$ cat src/rtl/sar_search_ctrl_if.sv
// -----------------------------------------------------------------------------
// sar_search_ctrl_if
//   Bundle between the successive-approximation controller and its
//   surroundings: the requester (start / results) and the external magnitude
//   comparator (trial out, lt/gt/eq flags back).
//
//   Signals
//     start   requester  -> controller  request a new search
//     cmp_lt  comparator -> controller  trial <  target
//     cmp_gt  comparator -> controller  trial >  target
//     cmp_eq  comparator -> controller  trial == target
//     trial   controller -> comparator  word under test (comparator A input)
//     busy    controller -> requester   search in progress
//     done    controller -> requester   1-cycle pulse, result/steps updated
//     err     controller -> requester   1-cycle pulse, illegal flags, aborted
//     result  controller -> requester   last resolved value
//     steps   controller -> requester   compare cycles used by last search
//
//   Modports
//     master  the controller (drives trial and the status outputs)
//     slave   requester plus comparator side
// -----------------------------------------------------------------------------
interface sar_search_ctrl_if #(
    parameter int N = 10
);
    localparam int CNT_W = $clog2(N + 1);

    logic             start;
    logic             cmp_lt;
    logic             cmp_gt;
    logic             cmp_eq;
    logic [N-1:0]     trial;
    logic             busy;
    logic             done;
    logic             err;
    logic [N-1:0]     result;
    logic [CNT_W-1:0] steps;

    modport master (
        input  start,
        input  cmp_lt,
        input  cmp_gt,
        input  cmp_eq,
        output trial,
        output busy,
        output done,
        output err,
        output result,
        output steps
    );

    modport slave (
        output start,
        output cmp_lt,
        output cmp_gt,
        output cmp_eq,
        input  trial,
        input  busy,
        input  done,
        input  err,
        input  result,
        input  steps
    );
endinterface

$ cat src/rtl/sar_search_ctrl.sv
// -----------------------------------------------------------------------------
// sar_search_ctrl
//   Successive-approximation search controller. Drives trial words into an
//   external combinational magnitude comparator (target on its B input) and
//   resolves, MSB first, the largest value <= target in at most N compares.
//   An exact match ends the search early. Usable as a threshold finder or as
//   the digital core of a SAR ADC.
//
//   Ports
//     clk     rising-edge clock
//     rst_n   asynchronous active-low reset
//     bus     sar_search_ctrl_if.master
//               start in; cmp_lt/cmp_gt/cmp_eq in;
//               trial, busy, done, err, result, steps out (all registered)
//
//   Parameter
//     N       trial/result width, N >= 2 (must match the interface N)
// -----------------------------------------------------------------------------
module sar_search_ctrl #(
    parameter int N = 10
) (
    input  logic              clk,
    input  logic              rst_n,
    sar_search_ctrl_if.master bus
);
    localparam int CNT_W = $clog2(N + 1);
    localparam int IDX_W = $clog2(N);

    localparam logic [N-1:0]     TRIAL_MSB = {1'b1, {(N-1){1'b0}}};
    localparam logic [N-1:0]     ONE_N     = {{(N-1){1'b0}}, 1'b1};
    localparam logic [IDX_W-1:0] IDX_TOP   = IDX_W'(N - 1);
    localparam logic [CNT_W-1:0] CNT_ONE   = CNT_W'(1);

    typedef enum logic [0:0] {
        IDLE = 1'b0,
        TEST = 1'b1
    } state_t;

    state_t           state_reg;
    logic [N-1:0]     trial_reg;
    logic [IDX_W-1:0] bit_idx_reg;
    logic [CNT_W-1:0] count_reg;
    logic [N-1:0]     result_reg;
    logic [CNT_W-1:0] steps_reg;
    logic             busy_reg;
    logic             done_reg;
    logic             err_reg;

    // Datapath helpers for the current compare step.
    logic             flags_onehot;
    logic [N-1:0]     bit_mask;
    logic [N-1:0]     trial_adj;
    logic [N-1:0]     trial_next;

    always_comb begin
        flags_onehot = 1'b0;
        bit_mask     = '0;
        trial_adj    = '0;
        trial_next   = '0;

        // XOR is 1 for one or three flags high; the AND term rejects three.
        flags_onehot = (bus.cmp_lt ^ bus.cmp_gt ^ bus.cmp_eq)
                     & ~(bus.cmp_lt & bus.cmp_gt & bus.cmp_eq);

        bit_mask = ONE_N << bit_idx_reg;

        // Trial too large: drop the bit under test; otherwise keep it.
        trial_adj = bus.cmp_gt ? (trial_reg & ~bit_mask) : trial_reg;

        // Tentatively set the next lower bit. Only used when bit_idx > 0, so
        // the shift never falls off the bottom and trial stays below 2^N.
        trial_next = trial_adj | (bit_mask >> 1);
    end

    always_ff @(posedge clk or negedge rst_n) begin
        if (!rst_n) begin
            state_reg   <= IDLE;
            trial_reg   <= '0;
            bit_idx_reg <= IDX_TOP;
            count_reg   <= '0;
            result_reg  <= '0;
            steps_reg   <= '0;
            busy_reg    <= 1'b0;
            done_reg    <= 1'b0;
            err_reg     <= 1'b0;
        end else begin
            // Status pulses last exactly one cycle.
            done_reg <= 1'b0;
            err_reg  <= 1'b0;

            case (state_reg)
                IDLE: begin
                    trial_reg <= '0;
                    busy_reg  <= 1'b0;
                    // done_reg high means this is the cycle the previous
                    // search finished; a start here is deliberately dropped.
                    if (bus.start && !done_reg) begin
                        state_reg   <= TEST;
                        trial_reg   <= TRIAL_MSB;
                        bit_idx_reg <= IDX_TOP;
                        count_reg   <= CNT_ONE;
                        busy_reg    <= 1'b1;
                    end
                end

                TEST: begin
                    if (!flags_onehot) begin
                        // Broken comparator response: abort, keep old result.
                        err_reg     <= 1'b1;
                        state_reg   <= IDLE;
                        trial_reg   <= '0;
                        bit_idx_reg <= IDX_TOP;
                        busy_reg    <= 1'b0;
                    end else if (bus.cmp_eq) begin
                        // Exact hit: no lower bit can improve the answer.
                        result_reg  <= trial_reg;
                        steps_reg   <= count_reg;
                        done_reg    <= 1'b1;
                        state_reg   <= IDLE;
                        trial_reg   <= '0;
                        bit_idx_reg <= IDX_TOP;
                        busy_reg    <= 1'b0;
                    end else if (bit_idx_reg == '0) begin
                        result_reg  <= trial_adj;
                        steps_reg   <= count_reg;
                        done_reg    <= 1'b1;
                        state_reg   <= IDLE;
                        trial_reg   <= '0;
                        bit_idx_reg <= IDX_TOP;
                        busy_reg    <= 1'b0;
                    end else begin
                        trial_reg   <= trial_next;
                        bit_idx_reg <= bit_idx_reg - 1'b1;
                        count_reg   <= count_reg + 1'b1;
                    end
                end

                default: begin
                    state_reg <= IDLE;
                    trial_reg <= '0;
                    busy_reg  <= 1'b0;
                end
            endcase
        end
    end

    assign bus.trial  = trial_reg;
    assign bus.busy   = busy_reg;
    assign bus.done   = done_reg;
    assign bus.err    = err_reg;
    assign bus.result = result_reg;
    assign bus.steps  = steps_reg;

endmodule
$ cat src/flat_wrapper.sv
// flat-port wrapper written by rule: the top's interface ports become plain ports
module sar_search_ctrl_flat 
#(
    parameter int N = 10
)
  (clk, rst_n, bus_start, bus_cmp_lt, bus_cmp_gt, bus_cmp_eq, bus_trial, bus_busy, bus_done, bus_err, bus_result, bus_steps);
  sar_search_ctrl_if #(.N(N)) bus_i ();
  input  logic clk;
  input  logic rst_n;
  input wire logic [$bits(bus_i.start)-1:0] bus_start;
  input wire logic [$bits(bus_i.cmp_lt)-1:0] bus_cmp_lt;
  input wire logic [$bits(bus_i.cmp_gt)-1:0] bus_cmp_gt;
  input wire logic [$bits(bus_i.cmp_eq)-1:0] bus_cmp_eq;
  output wire logic [$bits(bus_i.trial)-1:0] bus_trial;
  output wire logic [$bits(bus_i.busy)-1:0] bus_busy;
  output wire logic [$bits(bus_i.done)-1:0] bus_done;
  output wire logic [$bits(bus_i.err)-1:0] bus_err;
  output wire logic [$bits(bus_i.result)-1:0] bus_result;
  output wire logic [$bits(bus_i.steps)-1:0] bus_steps;
  assign bus_i.start = bus_start;
  assign bus_i.cmp_lt = bus_cmp_lt;
  assign bus_i.cmp_gt = bus_cmp_gt;
  assign bus_i.cmp_eq = bus_cmp_eq;
  assign bus_trial = bus_i.trial;
  assign bus_busy = bus_i.busy;
  assign bus_done = bus_i.done;
  assign bus_err = bus_i.err;
  assign bus_result = bus_i.result;
  assign bus_steps = bus_i.steps;
  sar_search_ctrl #(.N(N)) u_core (.clk(clk), .rst_n(rst_n), .bus(bus_i));
endmodule
$ cat config.mk
export PLATFORM = ihp-sg13g2
export DESIGN_NAME = sar_search_ctrl_flat
export DESIGN_NICKNAME = d
export VERILOG_FILES = /design/src/rtl/sar_search_ctrl_if.sv /design/src/rtl/sar_search_ctrl.sv /design/src/flat_wrapper.sv
export SDC_FILE = /design/constraint.sdc
export NUM_CORES = 1
export LEC_CHECK = 0
export ABC_AREA = 1
export BUFFER_PORTS_ARGS = -buffer_cell sg13g2_buf_2
export CAP_MARGIN = 0
export CORE_UTILIZATION = 30
export CTS_BUF_LIST = sg13g2_buf_8
export CTS_CLUSTER_DIAMETER = 50
export DETAILED_ROUTE_END_ITERATION = 10
export PLACE_DENSITY = 0.47
export SETUP_SLACK_MARGIN = 0.5
export SLEW_MARGIN = 15
export SYNTH_ARGS = -nofsm -noshare
export SYNTH_HDL_FRONTEND = slang
export SYNTH_SLANG_ARGS = --single-unit
$ cat constraint.sdc
create_clock -name clk -period 1.2 [get_ports clk]
set_input_delay 0.18 -clock clk [delete_from_list [all_inputs] [get_ports clk]]
set_output_delay 0.18 -clock clk [all_outputs]
set_load 0.02 [all_outputs]
Yosys cells after proc, flatten, opt, wreduce, memory -nomap -nowiden
Cells that the tools add are included.
Cells by class
  bitwise gates (word level): 10
  equal/unequal tests: 5
  muxes and demuxes: 35
  add/subtract/negate cells: 2
  reduce and logical (&&, ||, !) cells: 6
  shift operators: 1
Operator list (number)
  2-to-1 mux 10 bit: 7
  2-to-1 mux 4 bit: 10
  case mux 10 bit (2 select lines): 1
  case mux 4 bit (2 select lines): 2
  2-to-1 mux 1 bit: 13
  AND 10 bit: 1
  inverter 10 bit: 1
  OR 10 x 9 -> 10 bit: 1
  << shifter 1 x 4 -> 10 bit (first input constant): 1
  inequality test 2 bit (second input constant): 3
  adder 4 x 1 -> 4 bit (second input constant): 1
  zero test 4 bit: 1
  inequality test 4 bit (second input constant): 1
  case mux 1 bit (2 select lines): 2
  AND reduction 4 bit: 1
  subtractor 4 x 1 -> 4 bit (second input constant): 1
  AND 1 bit: 3
  AND reduction 3 bit: 1
  inequality test 2 x 1 -> 1 bit (second input constant): 1
  inverter 1 bit: 2
  nonzero test 2 bit: 1
  XOR 1 bit: 2
  logical AND 1 bit: 1
  zero test 1 bit: 1
Storage, ports and cells
  word-level logic and storage cells: 68
  output and inout port bits: 27
  bits of input ports: 6
  bits in registers: 36

Logic depth before layout (Yosys ltp)
Gate-level depths: netlist of the first run.
  depth in word-level cells: 9
  depth in mapped cells: 10
  depth with buffers taken out: 10

Least setup slack after synthesis of the first run
No wires, ideal clock.
  kind: flip-flop to flip-flop
  start point: register u_core.bit_idx_reg[1]
  end point: register u_core.bit_idx_reg[3]
  arrival time: 0.774 ns
  data required time: 1.071 ns
  cell stages (with the launch flop): 9
  clock period less this slack: 0.903 ns
  path slack: 0.297 ns
  cells stage by stage: dfrbpq_1 inv_4 nand2_2 nor2_2 nor2_1 nand3_1 buf_4 buf_4 a22oi_1
On the way
  longest elaborated chain between the ends: 5
Ends and longest elaborated chain
  start, declared: line sar_search_ctrl.sv:41  | logic [IDX_W-1:0] bit_idx_reg;
  start signal, assigned: line sar_search_ctrl.sv:133  | bit_idx_reg <= bit_idx_reg - 1'b1;
  subtractor 4 x 1 -> 4 bit / zero test 4 bit (equally long branches): line sar_search_ctrl.sv:133, sar_search_ctrl.sv:123
  2-to-1 mux 4 bit (*): line sar_search_ctrl.sv:123  | end else if (bit_idx_reg == '0) begin
  2-to-1 mux 4 bit (*): line sar_search_ctrl.sv:114  | end else if (bus.cmp_eq) begin
  2-to-1 mux 4 bit (*): line sar_search_ctrl.sv:107  | if (!flags_onehot) begin
  case mux 4 bit (2 select lines) (*): line sar_search_ctrl.sv:91  | case (state_reg)
Every way passes the cells marked *; elsewhere a longest branch is shown, timed or not.
A chain may end at the register's enable or synchronous reset.

Worst setup path in the final report of the first run
  start point: register u_core.bit_idx_reg[3]
  end point: register u_core.count_reg[0]
On the way
  longest elaborated chain between the ends: 3
Ends and longest elaborated chain
  zero test 4 bit: line sar_search_ctrl.sv:123
  inequality test 2 bit (no line)
  AND reduction 4 bit (no line)
  end signal, assigned: line sar_search_ctrl.sv:134  | count_reg <= count_reg + 1'b1;
  end, declared: line sar_search_ctrl.sv:42  | logic [CNT_W-1:0] count_reg;
No other way between the ends.

==> impl_metrics.py, run 1 <==
metrics = {
    "sta": {
        "setup_viol": 0,
        "max_slew.worst_pin.slew_ns": 0.294,
        "period_share_pct": 78.8,
        "grt_setup_unrepaired": "yes",
        "drv_fanout": 0,
        "hold_viol_final": 0,
        "fin_skew_ns": 0.00194,
        "setup_tns_ns": 0,
        "slew_headroom_pct": 88.3,
        "fmax_ghz": 1.06,
        "finalMaxSlewViolations": 0,
        "fin_crit_ns": 0.945,
    },
    "clocking": {
        "cts_tree": "done",
        "cts-hold-fix-buffers": 0,
        "clock_path_buffers": 2,
        "clkSlewWorstSetupHoldPaths_ns": 0.03,
        "root_buffer": "buf_8",
        "numCtsBuffers": 9,
        "cts-htree-levels": 3,
        "insertion_delay_ns": 0.17,
        "cts_sinks": 36,
    },
    "routing": {
        "via_per_inst": 5.35,
        "route.vias.total": 1460,
        "postRouteAntennaNets": 0,
        "drt_iter0_markers": 74,
        "avgRoutedWirePerCell_microns": 22.8,
        "drc": 0,
        "wl_metal4_microns": 74,
        "wl_metal3_mm": 2.75,
        "wl_metal2_mm": 3.40,
        "drt-pass1-iter-count": 4,
        "wirelength_mm": 6.23,
        "top_layer_used": "Metal4",
    },
    "power_and_ir_drop": {
        "peakVddDrop_mv": 7.73,
        "p_leak_nw": 372,
        "power.density_nw_per_um2": 713,
    },
    "logic_synthesis": {
        "synth_commonest_cells": "nand2_1, dfrbpq_1, o21ai_1",
        "synthTopCellsByArea": "dfrbpq_1, nand2_1, o21ai_1",
        "ys_warn_count": 1,
        "syn_area_sq_um": 3040,
        "synthCells": 187,
        "synth-seq-cells": 36,
        "avgSynthCellArea_sq_um": 16.3,
        "synth_ff_type": "dfrbpq_1",
        "synth_top_area_share_pct": 58.0,
        "synth_area_leader_cell": "dfrbpq_1",
        "synth.most_common_cell": "nand2_1",
        "ys_seq_area_share_pct": 58.0,
        "synth_cell_types": 22,
        "syn_nets": 193,
    },
    "job": {
        "drv_cap": 0,
    },
    "grt": {
        "grt_pass1_wl_mm": 9.63,
        "grt_pass1_vias": 1554,
        "grt_max_degree": 9,
        "grt_usage_pct": 4.91,
        "antenna_found_initial": 0,
        "gr-total-overflow": 0,
    },
    "setup_path": {
        "critPathLaunchType": "flip-flop",
        "critPathMaxFanout": 5,
        "end_kind": "flip-flop",
        "critical_path_class": "reg -> reg",
        "worstPathArrival_ns": 1.00,
        "required_ns": 1.26,
    },
    "floorplan": {
        "ios": 33,
        "start_util_pct": 30.9,
        "die_h_microns": 136,
        "die-area_sq_um": 18400,
        "num_rows": 26,
        "core_sq_um": 9860,
        "die_x_microns": 136,
        "tap_cells": 0,
    },
    "final_layout": {
        "nets": 274,
        "fillers": 640,
        "n_antenna_cell": 0,
        "synthToLayoutAreaGrowth_pct": 38.6,
        "final_util_pct": 42.8,
        "layout-drive-gt1-share_pct": 37.4,
    },
    "run_status": {
        "status": "completed",
    },
    "place": {
        "dp_hpwl_mm": 4.38,
        "portBuffers": 32,
        "gp_congestion": 0.493,
    },
    "worst_hold_path": {
        "hold_path.class": "in -> async",
    },
}
[final timing paths]
| kind | depth (start not counted) | slack, ns | to | startpoint |
|---|---|---|---|---|
| min in group clk | 4 | 0.28 | u_core.bit_idx_reg[0]$_DFFE_PN1P_ | bus_cmp_eq |
| hold reg to reg | 2 | 0.29 | u_core.bus.steps[0]$_DFFE_PN0P_ | u_core.bus.steps[0]$_DFFE_PN0P_ |
| setup reg to reg | 11 | 0.25 | u_core.count_reg[0]$_DFFE_PN0P_ | u_core.bit_idx_reg[3]$_DFFE_PN1P_ |
| setup / recovery | 11 | 0.25 | u_core.count_reg[0]$_DFFE_PN0P_ | u_core.bit_idx_reg[3]$_DFFE_PN1P_ |
| hold / removal | 1 | 0.26 | u_core.bus.trial[3]$_DFF_PN0_ | rst_n |
| max in group asynchronous | 2 | 0.62 | u_core.state_reg$_DFF_PN0_ | rst_n |
[routing by layer]
| metal | vias to the layer above | global-route usage (%) |
|---|---|---|
| Metal1 | 811 | - |
| Metal2 | 637 | 12.1 |
| Metal3 | 12 | 8.03 |
| Metal4 | 0 | 0 |
| Metal5 | - | 0 |
[stage by stage]
stage	cells	worst slack, ns	hold slack (ns)	instance area [sq um]	total power [mW]
finish	273	0.255	0.263	4220	3.01
global route	273	0.172	0.262	4220	3.12
CTS	267	0.267	0.267	3970	3.00
detailed placement	232	0.0842	0.280	3470	2.05
global placement	232	0.111	0.279	3470	2.05
floorplan	187	0.315	0.277	3150	1.94
[cells by family after synthesis]
group	share of synthesized area (%)
xor+xnor	1.91
buf+inv	7.10
compound gates	12.7
flops	58.0
simple gates	20.3
[placed cells by master, fill, tap and decap left out]
master,netlist,layout
a21o_1,1,1
a21oi_2,1,11
a22oi_1,3,3
buf_1,0,30
buf_16,0,2
buf_2,1,31
buf_4,4,2
buf_8,0,19
dfrbpq_1,36,26
dfrbpq_2,0,10
inv_1,22,21
inv_2,1,9
inv_4,2,2
nand2_1,44,37
nand2_2,2,9
nand2b_1,3,3
nand3_1,11,11
nand4_1,3,3
nor2_1,3,2
nor2_2,3,4
nor2b_1,3,3
nor3_1,4,1
nor3_2,0,3
o21ai_1,26,26
xnor2_1,2,2
xor2_1,2,2
[final cells by class]
cell class	instances	area (sq um)	area share [%]
flip-flops and latches	36	1780	42.2
clock inverters	7	38.1	0.903
repair buffers	75	855	20.3
clock buffers	9	212	5.03
multi-input cells	121	1170	27.7
inverters	25	163	3.87
[what timing repair did]
item	CTS	global route
setup buffers	19	6
endpoints found under the setup margin	36	42
gates resized for setup	20	29
pin swaps	5	9
[power by group]
group          total (mW)  switching, mW  internal [mW]
registers            1.78         0.0432           1.74
logic               0.317          0.179          0.137
clock network       0.906          0.339          0.567
total                3.01          0.562           2.44
[worst max-delay path, stage by stage (launching register included)]
cell	delay, ns
dfrbpq_2	0.19
inv_4	0.03
nor2_2	0.03
inv_2	0.03
nor2_2	0.04
nor2_2	0.07
nand3_1	0.11
buf_8	0.12
buf_1	0.07
nand2_2	0.04
nand2_2	0.07
nand2_2	0.03
Power figures use the tool's default switching activity.
==> run 2: changes to the inputs <==
--- a/config.mk
+++ b/config.mk
@@ -5,14 +5,14 @@
 export SDC_FILE = /design/constraint.sdc
 export NUM_CORES = 1
 export LEC_CHECK = 0
-export ABC_AREA = 1
+export ABC_AREA = 0
 export BUFFER_PORTS_ARGS = -buffer_cell sg13g2_buf_2
 export CAP_MARGIN = 0
 export CORE_UTILIZATION = 30
 export CTS_BUF_LIST = sg13g2_buf_8
 export CTS_CLUSTER_DIAMETER = 50
 export DETAILED_ROUTE_END_ITERATION = 10
-export PLACE_DENSITY = 0.47
+export PLACE_DENSITY = 0.46
 export SETUP_SLACK_MARGIN = 0.5
 export SLEW_MARGIN = 15
 export SYNTH_ARGS = -nofsm -noshare
==> constraint.sdc (replaced) <==
create_clock -name clk -period 0.9 [get_ports clk]
set_input_delay 0.135 -clock clk [delete_from_list [all_inputs] [get_ports clk]]
set_output_delay 0.135 -clock clk [all_outputs]
set_load 0.02 [all_outputs]
==> impl_metrics.py, run 2 <==
metrics = {
    "run_status": {
        "status": "finished, violations left",
        "violations": "setup timing",
    },
    "grt": {
        "gr-total-overflow": 0,
        "grt_pass1_vias": 1624,
        "grt_pass1_wl_mm": 10.4,
        "grt_usage_pct": 5.06,
        "antenna_found_initial": 0,
        "grt_max_degree": 9,
    },
    "setup_path": {
        "crit_path_top_delay_cell": "dfrbpq_2",
        "critical_path_class": "reg -> reg",
        "worstPathCellList": "and2_2, and4_1, a221oi_1, buf_2, buf_8, mux2_2",
        "worst_path_largest_cell_delay_ns": 0.18,
        "path_delay_family": "buffers and inverters",
        "critPathMaxFanout": 8,
        "cp_num_buf_inv": 2,
        "end_kind": "flip-flop",
        "crit_path_start": "u_core.bit_idx_reg[0]$_DFFE_PN1P_",
        "worstPathArrival_ns": 1.10,
        "required_ns": 0.95,
        "r2r-start": "u_core.bit_idx_reg[0]$_DFFE_PN1P_",
        "critPathLaunchType": "flip-flop",
    },
    "sta": {
        "finalMaxSlewViolations": 0,
        "setup_viol": 26,
        "grt_setup_unrepaired": "yes",
        "max_slew.worst_pin.slew_ns": 0.203,
        "fin_skew_ns": 0.00344,
        "fin_crit_ns": 1.04,
        "fmax_ghz": 0.959,
        "slew_headroom_pct": 91.9,
        "hold_viol_final": 0,
        "drv_fanout": 0,
        "setup_ws_ns": -0.143,
        "period_share_pct": 116,
    },
    "floorplan": {
        "start_util_pct": 30.7,
        "die_h_microns": 139,
        "die_x_microns": 139,
        "die-area_sq_um": 19300,
        "tap_cells": 0,
        "ios": 33,
        "core_sq_um": 10500,
        "num_rows": 27,
    },
    "place": {
        "dp_hpwl_mm": 4.94,
        "gp_congestion": 0.478,
        "portBuffers": 32,
        "placedCellCount": 246,
    },
    "routing": {
        "via_per_inst": 5.23,
        "avgRoutedWirePerCell_microns": 23.5,
        "drt_iter0_markers": 81,
        "postRouteAntennaNets": 0,
        "wirelength_mm": 6.78,
        "drt-pass1-iter-count": 4,
        "route.vias.total": 1511,
        "drc": 0,
    },
    "clocking": {
        "cts_sinks": 36,
        "cts-htree-levels": 3,
        "clkSlewWorstSetupHoldPaths_ns": 0.03,
        "insertion_delay_ns": 0.17,
        "cts_tree": "done",
        "clock_path_buffers": 2,
        "root_buffer": "buf_8",
        "numCtsBuffers": 9,
    },
    "final_layout": {
        "nets": 291,
        "layout-drive-gt1-share_pct": 45.0,
        "synthToLayoutAreaGrowth_pct": 53.3,
        "n_antenna_cell": 0,
        "layout_common_cells": "buf_8, buf_1, dfrbpq_2",
        "fin_cells": 289,
        "fillers": 626,
        "final_util_pct": 47.0,
    },
    "logic_synthesis": {
        "ys_seq_area_share_pct": 54.5,
        "synth_simple_gate_area_share_pct": 16.1,
        "syn_area_sq_um": 3230,
        "synth.most_common_cell": "dfrbpq_1",
        "synth_compound_area_share_pct": 11.0,
        "synth_area_leader_cell": "dfrbpq_1",
        "synthTopCellsByArea": "dfrbpq_1, mux2_1, a21oi_1",
        "synth-seq-cells": 36,
        "synth_mux_area_share_pct": 8.70,
        "synth_comb_area_leader": "simple AND/OR/NAND/NOR gates",
        "synth_cell_types": 27,
        "synth_commonest_cells": "dfrbpq_1, inv_1, a21oi_1",
        "synth_top_area_share_pct": 54.5,
        "ys_warn_count": 1,
        "syn_nets": 178,
        "synthCells": 172,
        "synth_ff_type": "dfrbpq_1",
        "avgSynthCellArea_sq_um": 18.8,
        "synth-xor-area-share_pct": 1.35,
    },
    "job": {
        "drv_cap": 0,
    },
    "power_and_ir_drop": {
        "p_leak_nw": 394,
        "power.density_nw_per_um2": 842,
        "peakVddDrop_mv": 5.99,
    },
    "worst_hold_path": {
        "hold_path.class": "in -> async",
    },
}
[run 2: changes by cell type after synthesis, moves of 5 or more]
cell      before  now
mux2_2         0    5
nand2b_1       3    9
o21ai_1       26   14
inv_1         22   16
a21oi_1       10   15
and2_1         0    9
nand2_1       44    4
nor2_1         3   10
mux2_1         0   10
[run 2: where the power goes]
part | switching [mW] | total [mW] | internal, mW
sequential | 0.0643 | 2.39 | 2.33
clock | 0.461 | 1.21 | 0.753
combinational | 0.230 | 0.566 | 0.335
total | 0.755 | 4.17 | 3.42
[run 2: worst reg2reg max path, delay by kind of cell (launching register included)]
kind / cells / stage delay [ns]
mux: 1 / 0.17
simple gates: 2 / 0.18
compound gates: 1 / 0.16
flops: 1 / 0.18
buf+inv: 2 / 0.23
[run 2: timing repair]
| item | in CTS | in global routing |
|---|---|---|
| gates resized for setup | 72 | 26 |
| cloned | 0 | 0 |
| pin swaps | 6 | 3 |
| setup buffers | 20 | 8 |
| endpoints found under the setup margin | 85 | 63 |
| hold buffers | 0 | 0 |
[run 2: cell families (layout without fill, tap and decap cells)]
logic type | count (synthesis) | count (layout)
multiplexers | 15 | 15
AND/OR/NAND/NOR | 58 | 58
buffers and inverters | 24 | 141
flip-flops | 36 | 36
XOR/XNOR | 3 | 3
AO/OA/AOI/OAI | 36 | 36
[run 2: metal layers]
layer	part of all wire [%]	wire length [microns]	global-route usage (%)	vias to the layer above
Metal2	52	3540	12.4	644
Metal4	2.2	152	0	0
Metal5	0	0	0	-
Metal3	46	3090	8.32	19
Metal1	-	-	-	848
[run 2: path summary, 6_finish.rpt]
path	slack [ns]	cells after the start	to
max reg2reg	-0.14	6	u_core.bus.result[0]$_DFFE_PN0P_
min reg2reg	0.33	2	u_core.bus.trial[0]$_DFF_PN0_
min	0.20	1	u_core.count_reg[1]$_DFFE_PN0P_
max	-0.14	6	u_core.bus.result[0]$_DFFE_PN0P_
min in group clk	0.28	4	u_core.bus.err$_DFF_PN0_
max in group asynchronous	0.51	2	u_core.bus.steps[2]$_DFFE_PN0P_
[run 2: through the flow]
step	power (mW)	setup TNS [ns]	setup slack [ns]	hold slack, ns	area (sq um)
6_report	4.17	-2.44	-0.143	0.200	4960
5_1_grt	4.32	-4.50	-0.207	0.197	4960
4_1_cts	4.15	-2.42	-0.138	0.200	4740
3_5_place_dp	2.76	-3.88	-0.172	0.295	3810
3_3_place_gp	2.75	-3.60	-0.155	0.297	3810
2_1_floorplan	2.59	-1.75	-0.142	0.232	3320
[run 2: area by class of cell]
class / count / area, sq um / area share (%)
clock buffer: 9 / 212 / 4.28
sequential: 36 / 1820 / 36.7
timing repair buffer: 110 / 1500 / 30.4
inverter: 16 / 90.7 / 1.83
clock inverter: 6 / 32.7 / 0.659
multi-input combinational: 112 / 1300 / 26.2
